File: config.mk
export PLATFORM = ihp-sg13g2
export DESIGN_NAME = dmem_ctrl
export DESIGN_NICKNAME = d
export VERILOG_FILES = /design/src/rtl/cpu_defs.sv /design/src/rtl/dmem_lane.sv /design/src/rtl/dmem_ctrl.sv
export SDC_FILE = /design/constraint.sdc
export NUM_CORES = 1
export LEC_CHECK = 0
export ABC_AREA = 1
export BUFFER_PORTS_ARGS = -buffer_cell sg13g2_buf_2
export CAP_MARGIN = 25
export CORE_AREA = 18 18 133 136
export CTS_CLUSTER_DIAMETER = 60
export DETAILED_ROUTE_END_ITERATION = 8
export DIE_AREA = 0 0 151 154
export HOLD_SLACK_MARGIN = 0.05
export PLACE_DENSITY = 0.91
export SLEW_MARGIN = 5
export SYNTH_ARGS = -nofsm -noshare
export SYNTH_HDL_FRONTEND = slang
export SYNTH_HIERARCHICAL = 1
export SYNTH_SLANG_ARGS = --single-unit
File: constraint.sdc
create_clock -name clk -period 1.7 [get_ports clk]
set_input_delay 0.425 -clock clk [delete_from_list [all_inputs] [get_ports clk]]
set_output_delay 0.425 -clock clk [all_outputs]
set_load 0.02 [all_outputs]
File: src/rtl/cpu_defs.sv
// Shared CPU definitions: access-width masks and the data-memory controller
// state encoding.
package cpu_defs;

  localparam logic [3:0] MASK_B = 4'b0001;
  localparam logic [3:0] MASK_H = 4'b0011;
  localparam logic [3:0] MASK_W = 4'b1111;

  typedef enum logic [1:0] {
    IDLE    = 2'd0,
    RD_WAIT = 2'd1,
    RD_DONE = 2'd2
  } state_t;

  // True when the mask encodes one of the three legal access widths.
  function automatic logic mask_ok(input logic [3:0] m);
    return (m == MASK_B) || (m == MASK_H) || (m == MASK_W);
  endfunction

endpackage

File: src/rtl/dmem_lane.sv
// Byte-lane steering between the 32-bit core view and the SRAM word.
// Store side: byte enables and lane-replicated write data.
// Load side: shift the addressed bytes down and zero-extend to the load width.
module dmem_lane
  import cpu_defs::*;
(
  input  logic [3:0]  wmask,
  input  logic [1:0]  woff,
  input  logic [31:0] wdata_in,
  output logic [3:0]  be,
  output logic [31:0] wdata_rep,
  input  logic [31:0] rdata_raw,
  input  logic [1:0]  roff,
  input  logic [3:0]  rmask,
  output logic [31:0] rdata_out
);

  logic [31:0] rdata_shift;

  // Store lanes: enables follow the byte offset, data is copied into every lane
  // so the SRAM only needs the enables to pick the right bytes.
  always_comb begin
    be = wmask << woff;
    case (wmask)
      MASK_B:  wdata_rep = {4{wdata_in[7:0]}};
      MASK_H:  wdata_rep = {2{wdata_in[15:0]}};
      default: wdata_rep = wdata_in;
    endcase
  end

  // Load lanes: right-align the addressed bytes, then clear lanes above the width.
  always_comb begin
    rdata_shift = rdata_raw >> {roff, 3'b000};
    rdata_out   = rdata_shift & {{8{rmask[3]}}, {8{rmask[2]}},
                                 {8{rmask[1]}}, {8{rmask[0]}}};
  end

endmodule

File: src/rtl/dmem_ctrl.sv
// Data-memory access controller between the MEM stage and a synchronous SRAM.
// Stores are posted in the request cycle; loads stall the core for the SRAM
// read latency plus one capture cycle and return zero-extended data.
module dmem_ctrl
  import cpu_defs::*;
#(
  parameter int ADDR_W   = 10,
  parameter int READ_LAT = 1
) (
  input  logic              clk,
  input  logic              rst,
  input  logic              req_ce,
  input  logic              req_rd,
  input  logic              req_wr,
  input  logic [31:0]       req_addr,
  input  logic [31:0]       req_wdata,
  input  logic [3:0]        req_wmask,
  input  logic [3:0]        req_rmask,
  output logic              stall,
  output logic [31:0]       rdata,
  output logic              rdata_vld,
  output logic              addr_err,
  output logic              sram_ce,
  output logic              sram_we,
  output logic [ADDR_W-1:0] sram_addr,
  output logic [3:0]        sram_be,
  output logic [31:0]       sram_wdata,
  input  logic [31:0]       sram_rdata
);

  state_t      state_q, state_d;
  logic [2:0]  cnt_q, cnt_d;
  logic [1:0]  off_q, off_d;
  logic [3:0]  rmask_q, rmask_d;
  logic [31:0] rdata_q, rdata_d;

  logic        req_active;
  logic [3:0]  req_mask;
  logic        req_err;
  logic [3:0]  lane_be;
  logic [31:0] lane_wdata;
  logic [31:0] lane_rdata;

  dmem_lane u_lane (
    .wmask     (req_wmask),
    .woff      (req_addr[1:0]),
    .wdata_in  (req_wdata),
    .be        (lane_be),
    .wdata_rep (lane_wdata),
    .rdata_raw (sram_rdata),
    .roff      (off_q),
    .rmask     (rmask_q),
    .rdata_out (lane_rdata)
  );

  // Request qualification: malformed, misaligned or out-of-range requests are rejected.
  always_comb begin
    req_active = req_ce & (req_rd | req_wr);
    req_mask   = req_rd ? req_rmask : req_wmask;
    req_err    = (req_rd & req_wr)
               | ~mask_ok(req_mask)
               | ((req_mask == MASK_H) & req_addr[0])
               | ((req_mask == MASK_W) & (|req_addr[1:0]))
               | (|req_addr[31:ADDR_W+2]);
  end

  // Next-state and output decode; reset forces every output to its idle value.
  always_comb begin
    state_d    = state_q;
    cnt_d      = cnt_q;
    off_d      = off_q;
    rmask_d    = rmask_q;
    rdata_d    = rdata_q;
    stall      = 1'b0;
    rdata_vld  = 1'b0;
    addr_err   = 1'b0;
    sram_ce    = 1'b0;
    sram_we    = 1'b0;
    sram_addr  = '0;
    sram_be    = '0;
    sram_wdata = '0;
    case (state_q)
      IDLE: begin
        if (req_active) begin
          if (req_err) begin
            addr_err = 1'b1;
          end else if (req_wr) begin
            sram_ce    = 1'b1;
            sram_we    = 1'b1;
            sram_addr  = req_addr[ADDR_W+1:2];
            sram_be    = lane_be;
            sram_wdata = lane_wdata;
          end else begin
            sram_ce   = 1'b1;
            stall     = 1'b1;
            sram_addr = req_addr[ADDR_W+1:2];
            off_d     = req_addr[1:0];
            rmask_d   = req_rmask;
            cnt_d     = 3'(READ_LAT - 1);
            state_d   = RD_WAIT;
          end
        end
      end
      RD_WAIT: begin
        stall = 1'b1;
        if (cnt_q == 3'd0) begin
          rdata_d = lane_rdata;
          state_d = RD_DONE;
        end else begin
          cnt_d = cnt_q - 3'd1;
        end
      end
      RD_DONE: begin
        rdata_vld = 1'b1;
        state_d   = IDLE;
      end
      default: state_d = IDLE;
    endcase
    if (rst) begin
      stall      = 1'b0;
      rdata_vld  = 1'b0;
      addr_err   = 1'b0;
      sram_ce    = 1'b0;
      sram_we    = 1'b0;
      sram_addr  = '0;
      sram_be    = '0;
      sram_wdata = '0;
    end
  end

  // Control state, latency counter and returned load data.
  always_ff @(posedge clk) begin
    if (rst) begin
      state_q <= IDLE;
      cnt_q   <= 3'd0;
      rdata_q <= 32'd0;
    end else begin
      state_q <= state_d;
      cnt_q   <= cnt_d;
      rdata_q <= rdata_d;
    end
  end

  // Load request latch: lane offset and width captured when the load is issued.
  always_ff @(posedge clk) begin
    off_q   <= off_d;
    rmask_q <= rmask_d;
  end

  assign rdata = rdata_q;

endmodule

== Word-level counts from Yosys, hierarchy flattened ==
Cells that the tools add are included.

* Shifts and indexed selects: 2
* Muxes and demuxes: 46
* Equal/unequal tests: 12
* Reductions and logical operators: 11
* $add $sub $neg: 1
* Bitwise gates (word level): 13

{| class="wikitable"
|+ Operators by type and width
! kind !! count
|-
| 32-bit 2-to-1 mux || 5
|-
| 32-bit one-hot mux with 2 select lines || 1
|-
| 10-bit 2-to-1 mux || 4
|-
| 32-bit bitwise AND || 1
|-
| 32-bit by 5-bit >> shifter with 32-bit output || 1
|-
| 4-bit 2-to-1 mux || 6
|-
| 20-bit OR reduction || 1
|-
| 1-bit 2-to-1 mux || 19
|-
| 3-bit 2-to-1 mux || 4
|-
| 2-bit inequality test, second input constant || 5
|-
| 4-bit by 1-bit equality test with 1-bit output, second input constant || 2
|-
| 4-bit by 2-bit equality test with 1-bit output, second input constant || 2
|-
| 2-bit 2-to-1 mux || 4
|-
| 4-bit AND reduction || 2
|-
| 3-bit one-hot mux with 2 select lines || 1
|-
| 1-bit OR || 5
|-
| 5-bit AND reduction || 1
|-
| 1-bit bitwise AND || 4
|-
| 4-bit equality test, second input constant || 1
|-
| 2-bit one-hot mux with 2 select lines || 1
|-
| 4-bit by 2-bit left shift with 4-bit output || 1
|-
| 3-bit logical NOT || 1
|-
| 1-bit NOT || 3
|-
| 3-bit by 1-bit subtractor with 3-bit output, second input constant || 1
|-
| 8 further kinds || 9
|}

* Output and inout port bits: 83
* Logic and storage cells: 90
* Bits of input ports: 109
* Register bits after elaboration: 43

== Depth between registers and ports, before layout ==
Gate-level depths: netlist of run 1.

* Word-level depth: 13
* Depth in mapped cells: 12
* Mapped depth without buffers: 11

== Hierarchy ==
Netlist of run 1, hierarchy kept.

{| class="wikitable"
|+ By module, submodules not included
! module !! area an instance (um^2) !! times used !! cells each !! sequential area each (um^2)
|-
| dmem_ctrl || 4,441.7 || 1 || 303 || 2,106.5
|-
| dmem_lane || 1,919.6 || 1 || 228 || 0.0
|}

== Worst setup path before layout of run 1 ==
OpenSTA, ideal clock, no wires.

* Path type: input -> output
* From: input port req_addr[16]
* To: output port sram_wdata[10]
* Required time: 1.275 ns
* Data arrival time: 1.337 ns
* Buffers on the path: 2
* Stages: 11
* Path slack: -0.062 ns
* Cell sequence: nor2_1 -> nand2_1 -> nor2_2 -> nand2_2 -> nor2b_2 -> nand3_1 -> nor2_2 -> nand2_2 -> buf_8 -> buf_16 -> nor2b_2

* Word-level cells in the longest chain between the ends: 6

{| class="wikitable"
|+ Ends and longest elaborated chain
! item !! line !! RTL
|-
| start: declaration || dmem_ctrl.sv:15 || <nowiki>input logic [31:0] req_addr,</nowiki>
|-
| 20-bit OR reduction || dmem_ctrl.sv:64 || <nowiki>| (|req_addr[31:ADDR_W+2]);</nowiki>
|-
| 1-bit OR || dmem_ctrl.sv:64 ||
|-
| 32-bit 2-to-1 mux || dmem_ctrl.sv:85 || <nowiki>if (req_err) begin</nowiki>
|-
| 32-bit 2-to-1 mux || dmem_ctrl.sv:84 || <nowiki>if (req_active) begin</nowiki>
|-
| 32-bit 2-to-1 mux || dmem_ctrl.sv:82 || <nowiki>case (state_q)</nowiki>
|-
| 32-bit 2-to-1 mux || dmem_ctrl.sv:119 || <nowiki>if (rst) begin</nowiki>
|-
| end: declaration || dmem_ctrl.sv:27 || <nowiki>output logic [31:0] sram_wdata,</nowiki>
|}

No other way between the ends.

== Final worst setup path of run 1 ==
* From: input port req_addr[0]
* To: output port sram_wdata[25]

* Word-level cells in the longest chain between the ends: 8
* Elaborated cells between the ends (all ways): 10
* Those cells by class: mux (4); bitwise (5); reduce/logical (1)

{| class="wikitable"
|+ Ends and longest elaborated chain
! item !! line !! RTL
|-
| 1-bit bitwise AND / 2-bit OR reduction (equally long branches) || dmem_ctrl.sv:62, dmem_ctrl.sv:63 ||
|-
| 1-bit OR / 1-bit bitwise AND (equally long branches) || dmem_ctrl.sv:62, dmem_ctrl.sv:63 ||
|-
| 1-bit OR * || dmem_ctrl.sv:63 || <nowiki>| ((req_mask == MASK_W) & (|req_addr[1:0]))</nowiki>
|-
| 1-bit OR * || dmem_ctrl.sv:64 ||
|-
| 32-bit 2-to-1 mux * || dmem_ctrl.sv:85 ||
|-
| 32-bit 2-to-1 mux * || dmem_ctrl.sv:84 ||
|-
| 32-bit 2-to-1 mux * || dmem_ctrl.sv:82 ||
|-
| 32-bit 2-to-1 mux * || dmem_ctrl.sv:119 ||
|}

Every way passes the cells marked *; elsewhere a longest branch is shown, timed or not.

==> impl_metrics.toml, run 1 <==
[layout]
drive_gt1_share_pct = 35.8
areaGrowthSynthToFinish_pct = 51.9
diodes = 0
fin_area_sq_mm = 0.00966
finalNetCount = 929
final_common_cell = "buf_2"
final_util_pct = 74.3
layout.cells.non_filler = 823
final_cell_mix = "166 x buf_2, 80 x o21ai_1, 73 x inv_1, 72 x nand2_1, 62 x buf_1"

[critical_path]
worstRegToRegCells = 11
cp_max_fo = 5
timing.critical_path.from = "req_addr[0]"
r2r_end = "cnt_q[0]"
reg2reg_from = "state_q[0]"
regToRegSetupSlack_ps = 310
crit_arrival_ps = 1620
crit_path_top_delay_cell = "nand3_1"
cp_cell_sequence = "buf_16 > nor2_2 > nand3_1 > nand2_1 > nand2_2 > nand2_2 > nand3_1 > nor2_2 > nand2_2 > buf_8 > buf_8 > nor2b_2 > buf_8"
worstSetupPathType = "in -> out"
setup.worst_path.start_class = "input port"
cp-end-kind = "primary output"
cpPeakStageDelay_ps = 160
required_ps = 1270

[clocking]
cts_max_level = 3
ctsHoldBuffers = 0
clk_pin_slew_ps = 40
cts_buffers = 9
worstSkewPairLatency_ps = 230
cts_sinks = 43
clockBufferDepth = 2
cts_root_buffer = "buf_4"
cts_tree = "built"

[floorplanning]
die_h_um = 154
dieArea_sq_mm = 0.0233
die_w_um = 151
coreArea_sq_mm = 0.0130
tapCellCount = 0
start_util_pct = 48.9
pin_count = 192
rows = 30

[power]
power_frac_clock_pct = 20.3
vdd_drop_max_mv = 3.44
p_per_area_mw_per_mm2 = 217
combPwrFrac_pct = 15.5
p_sw_share_pct = 17.6
p_leak_nw = 300
internal-power_mw = 1.73
sequentialPowerShare_pct = 64.2
switching_power_mw = 0.369

[yosys]
ys_types = 23
yosysWarningCount = 4
yosysSeqAreaShare_pct = 33.1
syn_area_sq_mm = 0.00636
ys_ff_latch = 43
syn_area_per_cell_sq_um = 12.0
synth_cells = 531

[placed_design]
dpl.cell_count = 800
numPortBuffers = 191
place_area_sq_mm = 0.00861
dp_slack_ps = -228
dp_hpwl_um = 16100
routabilityCongestion = 0.616

[timing]
drv_fanout = 0
relSlewSlack_pct = 90.5
hold_viol = 0
grt_setup_unrepaired = "yes"
finalClockSkew_ps = 6.92
period_needed_ps = 2040
clock.fmax_mhz = 489
drv_slew = 0
worst_slew_pin_slew_ps = 238
min_period_over_period_pct = 120
worst_slack_ps = -344
setup_viol = 49

[drt]
metal2_length_um = 10000
wl_metal4_um = 1930
first_pass_iters = 5
wl_um = 21700
drt-initial-drc-count = 497
metal3_length_um = 9690
post-route-drc-count = 0
vias = 4765
drt-vias-per-instance = 5.79
drt-wirelength-per-cell_um = 26.3
ant_nets = 0

[global_route]
antenna_found_initial = 0
grt_max_degree = 9
overflow = 0
globalRouteTotalUtil_pct = 11.2
grt_pass1_vias = 4401
grt_pass1_wl_um = 29500

[min_path]
hold_path_startpoint = "rdata[5]"
hold_end = "rdata[5]"
hold_path.class = "reg -> reg"
worstHoldPathCells = 2

[run_status]
violations = "setup timing"
status = "complete, but fails checks"

[run]
max_cap_viol_count = 0
[power by group through the flow]
stage,clock network (mW),logic [mW],registers (mW)
2_1_floorplan,0,0.148,1.36
3_3_place_gp,0,0.268,1.36
3_5_place_dp,0,0.277,1.36
4_1_cts,0.441,0.294,1.35
5_1_grt,0.483,0.345,1.34
6_report,0.426,0.325,1.35
[kinds of logic after synthesis]
group	Yosys count	synth area share [%]
AO/OA/AOI/OAI	143	20.4
AND/OR/NAND/NOR	234	33.4
flip-flops	43	33.1
other	1	0.114
buffers and inverters	110	12.9
[sequential cells by signal (all words and copies together), names as in the netlist]
| signal | count |
|---|---|
| rdata | 32 |
| rmask_q | 4 |
| cnt_q | 3 |
| off_q | 2 |
| state_q | 2 |
[metrics by stage]
| stage | TNS (ps) | total power, mW | hold WS, ps |
|---|---|---|---|
| global route | -19310 | 2.17 | 306 |
| finish | -15150 | 2.10 | 292 |
| floorplan | -2370 | 1.51 | 276 |
| CTS | -8270 | 2.08 | 294 |
| global placement | -5210 | 1.63 | 277 |
| detailed placement | -9160 | 1.64 | 279 |
[repair_timing]
action                                 in CTS  in global routing
resized for setup                          39                 51
gates cloned                                0                  0
pin swaps                                   4                  3
setup endpoints to repair                  48                 50
setup buffers                              14                  5
endpoints found under the hold margin       0                  0
[synth_stat cells, drive strengths merged]
library cell	n	area (sq um)
nand2b	23	209
and3	1	12.7
nor2	22	185
nor2b	64	689
a21oi	61	553
buf	38	426
inv	72	394
tiehi	1	7.26
nand2	81	599
nand4	16	174
a22oi	2	21.7
nand3	23	209
nor4	1	21.8
nor3	3	27.2
dfrbpq	43	2110
o21ai	80	726
[routing by layer]
metal	vias to the layer above	part of all wire (%)	global-route usage (%)
Metal5	-	0.11	0
Metal4	9	8.9	0.500
Metal2	2156	46	27.5
Metal3	318	45	17.8
Metal1	2282	-	-
[critical path: cells and delay by family]
kind | cells | cell delay (ps)
buf+inv | 4 | 370
simple gates | 9 | 820
[layout make-up]
class	count	area (sq um)
timing repair buffer	274	3130
inverter	72	421
clock inverter	5	27.2
clock buffer	9	131
tie	43	312
sequential	43	2110
fill	573	3350
multi-input combinational	377	3530
[worst max-delay path by stage]
stage	to	slack, ps	depth (start not counted)
3_5_place_dp	sram_wdata[24]	-230	13
5_1_grt	sram_wdata[25]	-440	13
6_report	sram_wdata[25]	-340	13
4_1_cts	sram_wdata[30]	-200	13
2_1_floorplan	sram_wdata[10]	-60	11
3_3_place_gp	sram_wdata[23]	-130	13
Power figures use the tool's default switching activity.
==> inputs of run 2 (changes only) <==
--- a/config.mk
+++ b/config.mk
@@ -14,6 +14,8 @@
 export DIE_AREA = 0 0 151 154
 export HOLD_SLACK_MARGIN = 0.05
 export PLACE_DENSITY = 0.91
+export REMOVE_ABC_BUFFERS = 1
+export SKIP_LAST_GASP = 1
 export SLEW_MARGIN = 5
 export SYNTH_ARGS = -nofsm -noshare
 export SYNTH_HDL_FRONTEND = slang
==> run 2 against run 1 <==
Net effect:
- the run still ends with setup timing unresolved
- via count down 6.4%
- clock power up 3%
- clock-buffer cell count unchanged
- combinational power down 4%
==> impl_metrics.toml, run 2 (same netlist as run 1, synthesis figures left out) <==
[run_status]
violations = "setup timing"
status = "complete, but fails checks"

[power]
finalPower_mw = 2.10
vdd_drop_max_mv = 3.88
p_leak_nw = 306
p_per_area_mw_per_mm2 = 220

[timing]
drv_slew = 0
relSlewSlack_pct = 89.4
setup_viol = 48
worst_slew_pin_slew_ps = 266
worst_slack_ps = -183
finalClockSkew_ps = 6.96
clock.fmax_mhz = 531
min_period_over_period_pct = 111
hold_viol = 0
grt_setup_unrepaired = "yes"
fin_tns_setup_ps = -7050
drv_fanout = 0
period_needed_ps = 1880

[clocking]
cts_max_level = 3
cts_root_buffer = "buf_4"
cts_tree = "built"
cts_sinks = 43
clk_pin_slew_ps = 40
worstSkewPairLatency_ps = 240
cts_buffers = 9
clockBufferDepth = 2

[floorplanning]
die_h_um = 154
tapCellCount = 0
die_w_um = 151
pin_count = 192
start_util_pct = 48.9
dieArea_sq_mm = 0.0233
rows = 30
coreArea_sq_mm = 0.0130

[layout]
drive_gt1_share_pct = 36.0
final_common_cell = "buf_2"
largest_reg_flops = 32
layout.cells.non_filler = 811
final_cell_mix = "171 x buf_2, 80 x o21ai_1, 72 x inv_1, 71 x nand2_1, 61 x a21oi_1"
fin_area_sq_mm = 0.00951
diodes = 0
areaGrowthSynthToFinish_pct = 49.5
finalNetCount = 917

[drt]
wl_metal4_um = 1240
drt-wirelength-per-cell_um = 23.6
drt-initial-drc-count = 408
ant_nets = 0
wl_um = 19100
post-route-drc-count = 0
first_pass_iters = 5
metal3_length_um = 8640
vias = 4462
drt-vias-per-instance = 5.50
top_layer = "Metal5"
metal2_length_um = 9220

[critical_path]
cp-end-kind = "primary output"
cp_max_fo = 7
r2r_end = "rdata[3]"
required_ps = 1270
crit_arrival_ps = 1460
reg2reg_from = "off_q[0]"
worstRegToRegCells = 8
regToRegSetupSlack_ps = 420
worstSetupPathType = "in -> out"
setup.worst_path.start_class = "input port"

[run]
max_cap_viol_count = 0

[min_path]
hold_end = "rdata[16]"
worstHoldPathCells = 2
hold_path_startpoint = "rdata[16]"
hold_path.class = "reg -> reg"

[global_route]
globalRouteTotalUtil_pct = 10.7
overflow = 0
grt_pass1_wl_um = 28200
grt_max_degree = 9
antenna_found_initial = 0
grt_pass1_vias = 4263

[placed_design]
numPortBuffers = 191
routabilityCongestion = 0.659
place_area_sq_mm = 0.00853
dpl.cell_count = 794
dp_hpwl_um = 15600
run 2: cell types whose count changed in the layout (fill, tap and decap cells not counted), sizes merged:
| cell | before | now |
|---|---|---|
| buf | 283 | 271 |
run 2: metrics by stage:
step                      hold slack [ps]  setup WS [ps]  util, %
after global routing                  301           -279     73.1
after detailed placement              279           -240     65.5
after global placement                276           -151     65.5
after CTS                             291           -164     70.1
after floorplan                       277           -504        -
final                                 289           -183     73.1
run 2: cell type report:
class | instances | area [sq um]
Multi-Input combinational cell | 377 | 3530
Clock buffer | 9 | 131
Fill cell | 582 | 3500
Tie cell | 43 | 312
Sequential cell | 43 | 2110
Inverter | 72 | 423
Clock inverter | 5 | 27.2
Timing Repair Buffer | 262 | 2980
run 2: worst max path at each step:
stage / start / endpoint / slack, ps / cells after the start
floorplan: req_addr[16] / sram_be[3] / -500 / 9
global placement: req_addr[16] / sram_wdata[2] / -150 / 12
detailed placement: req_addr[0] / sram_wdata[2] / -240 / 12
CTS: req_addr[1] / sram_wdata[31] / -160 / 13
global route: req_addr[27] / sram_addr[5] / -280 / 13
finish: req_addr[24] / sram_wdata[30] / -180 / 12
run 2: worst max-delay path, stage by stage:
cell and delay [ps]:
buf_8 60, nor2_2 50, nand2_1 60, nor2_1 70, nor2b_2 120, nand3_1 120
nor2_2 90, nand2_2 60, buf_8 120, buf_8 90, nor2b_2 80, buf_8 100
run 2: where the power goes:
part	internal, mW	switching, mW
Clock	0.203	0.234
Combinational	0.181	0.130
Sequential	1.35	0.000000321
Total	1.73	0.364
run 2: metal layers:
metal,vias to the layer above,GRT usage (%)
Metal1,2261,-
Metal2,1996,26.6
Metal3,203,16.8
Metal4,2,0.250
Metal5,-,0
run 2: timing repair:
action | in CTS | in global routing
resized for setup | 44 | 41
hold buffers | 0 | 0
setup buffers | 3 | 1
pin swaps | 7 | 16
setup endpoints to repair | 48 | 49
==> inputs of run 3 (changes only) <==
==> constraint.sdc (replaced) <==
create_clock -name clk -period 1.7 [get_ports clk]
set_input_delay 0.425 -clock clk [delete_from_list [all_inputs] [get_ports clk]]
set_output_delay 0.425 -clock clk [all_outputs]
set_load 0.005 [all_outputs]
==> run 3 against run 2 <==
Net effect:
- critical path depth up 1
- the run still ends with setup timing unresolved
- total power shrank 0.37%
- clock-buffer cell count unchanged
- first-iteration DRC count shrank 1.2%
- largest cell class unchanged
- clock skew shrank 0.79 ps
- wire length grew 0.84%
- combinational power down 2%
- cell count grew 0.37%
- hold slack better by 1.1 ps
==> impl_metrics.toml, run 3 (same netlist as run 1, synthesis figures left out) <==
[timing]
worst_slack_ps = -164
drv_fanout = 0
finalClockSkew_ps = 6.17
clock.fmax_mhz = 536
worst_slew_pin_slew_ps = 302
period_needed_ps = 1860
drv_slew = 0
hold_viol = 0
min_period_over_period_pct = 110
relSlewSlack_pct = 88.0
grt_setup_unrepaired = "yes"
setup_viol = 48
fin_tns_setup_ps = -5720

[critical_path]
worstSetupPathType = "in -> out"
reg2reg_from = "off_q[0]"
cp_cell_sequence = "buf_8 > nor2_2 > nand2_2 > nor2_2 > nand2_2 > nor2b_2 > nand3_1 > nor2_2 > nand2_2 > buf_8 > buf_16 > nor2b_2 > buf_2"
setup.worst_path.start_class = "input port"
crit_arrival_ps = 1440
cp_num_buf_inv = 4
cp_max_fo = 8
cp-end-kind = "primary output"
crit_path_top_delay_cell = "nand3_1"
timing.critical_path.from = "req_addr[19]"
cpPeakStageDelay_ps = 120
required_ps = 1270
path_delay_family = "simple AND/OR/NAND/NOR gates"

[layout]
final_cell_mix = "190 x buf_2, 80 x o21ai_1, 74 x inv_1, 74 x nand2_1, 60 x a21oi_1"
diodes = 0
final_util_pct = 71.0
largest_reg_flops = 32
layout.cells.non_filler = 814
areaGrowthSynthToFinish_pct = 45.2
drive_gt1_share_pct = 35.4
final_common_cell = "buf_2"
finalNetCount = 920
fin_area_sq_mm = 0.00924

[clocking]
clockBufferDepth = 2
cts_buffers = 9
ctsHoldBuffers = 0
cts_tree = "built"
cts_max_level = 3
cts_sinks = 43
worstSkewPairLatency_ps = 230
clk_pin_slew_ps = 50
cts_root_buffer = "buf_4"

[run_status]
status = "complete, but fails checks"
violations = "setup timing"

[global_route]
overflow = 0
grt_pass1_wl_um = 29100
antenna_found_initial = 0
grt_pass1_vias = 4386
globalRouteTotalUtil_pct = 11.0
grt_max_degree = 9

[drt]
wl_um = 19300
vias = 4489
post-route-drc-count = 0
first_pass_iters = 5
drt-initial-drc-count = 403
ant_nets = 0
drt-wirelength-per-cell_um = 23.7
drt-vias-per-instance = 5.51

[floorplanning]
start_util_pct = 48.9
pin_count = 192
rows = 30
dieArea_sq_mm = 0.0233
coreArea_sq_mm = 0.0130
tapCellCount = 0
die_h_um = 154
die_w_um = 151

[min_path]
hold_path.class = "reg -> reg"
hold_path_startpoint = "rdata[24]"

[placed_design]
dp_slack_ps = -193
numPortBuffers = 191
place_area_sq_mm = 0.00854
dpl.cell_count = 793
routabilityCongestion = 0.655
dp_hpwl_um = 15900

[power]
vdd_drop_max_mv = 4.15
p_per_area_mw_per_mm2 = 226
p_leak_nw = 295

[run]
max_cap_viol_count = 0
## run 3: cell count changes in the layout (fill, tap and decap cells not counted), moves of 4 or more
cell,change
nor2_1,+4
buf_8,-19
nor2_2,-4
buf_2,+19
## run 3: metal layers
| layer | wire length (um) | track usage [%] | vias to the layer above |
|---|---|---|---|
| Metal1 | - | - | 2262 |
| Metal2 | 9470 | 27.8 | 2019 |
| Metal3 | 8640 | 17.1 | 204 |
| Metal4 | 1150 | 0.250 | 4 |
| Metal5 | 7 | 0 | - |
## run 3: path summary, 6_finish.rpt
| check | end | slack [ps] | cells past startpoint |
|---|---|---|---|
| hold reg to reg | rdata[24] | 290 | 2 |
| hold / removal | rdata[24] | 290 | 2 |
| setup / recovery | sram_wdata[30] | -160 | 13 |
| setup reg to reg | rdata[6] | 400 | 8 |
## run 3: repair_timing
item                                    4_1_cts  5_1_grt
endpoints found under the setup margin       48       50
resized for setup                            39       22
hold endpoints to repair                      0        0
pin swaps                                     7        7
setup buffers                                13        3
## run 3: cell type report
cell class                      instances  area (sq um)
Fill cell                             683          3770
Inverter                               72           408
Timing Repair Buffer                  265          2740
Sequential cell                        43          2110
Tie cell                               43           312
Clock inverter                          5          27.2
Multi-Input combinational cell        377          3520
Clock buffer                            9           131
## run 3: report_power, final
group | total, mW | internal, mW | switching, mW
registers | 1.35 | 1.35 | 0.000000310
clock network | 0.437 | 0.203 | 0.233
logic | 0.305 | 0.174 | 0.130
## run 3: worst reg2reg max path, delay by kind of cell, from the launching register on
family                 cells  stage delay, ps
buffers and inverters      3             540
AND/OR/NAND/NOR            1             100
flip-flops                 1             220
AO/OA/AOI/OAI              4             320
## run 3: metrics by stage
stage / hold WS (ps) / power, mW
global route: 311 / 2.17
finish: 290 / 2.09
floorplan: 275 / 1.50
global placement: 276 / 1.63
detailed placement: 278 / 1.64
CTS: 293 / 2.09
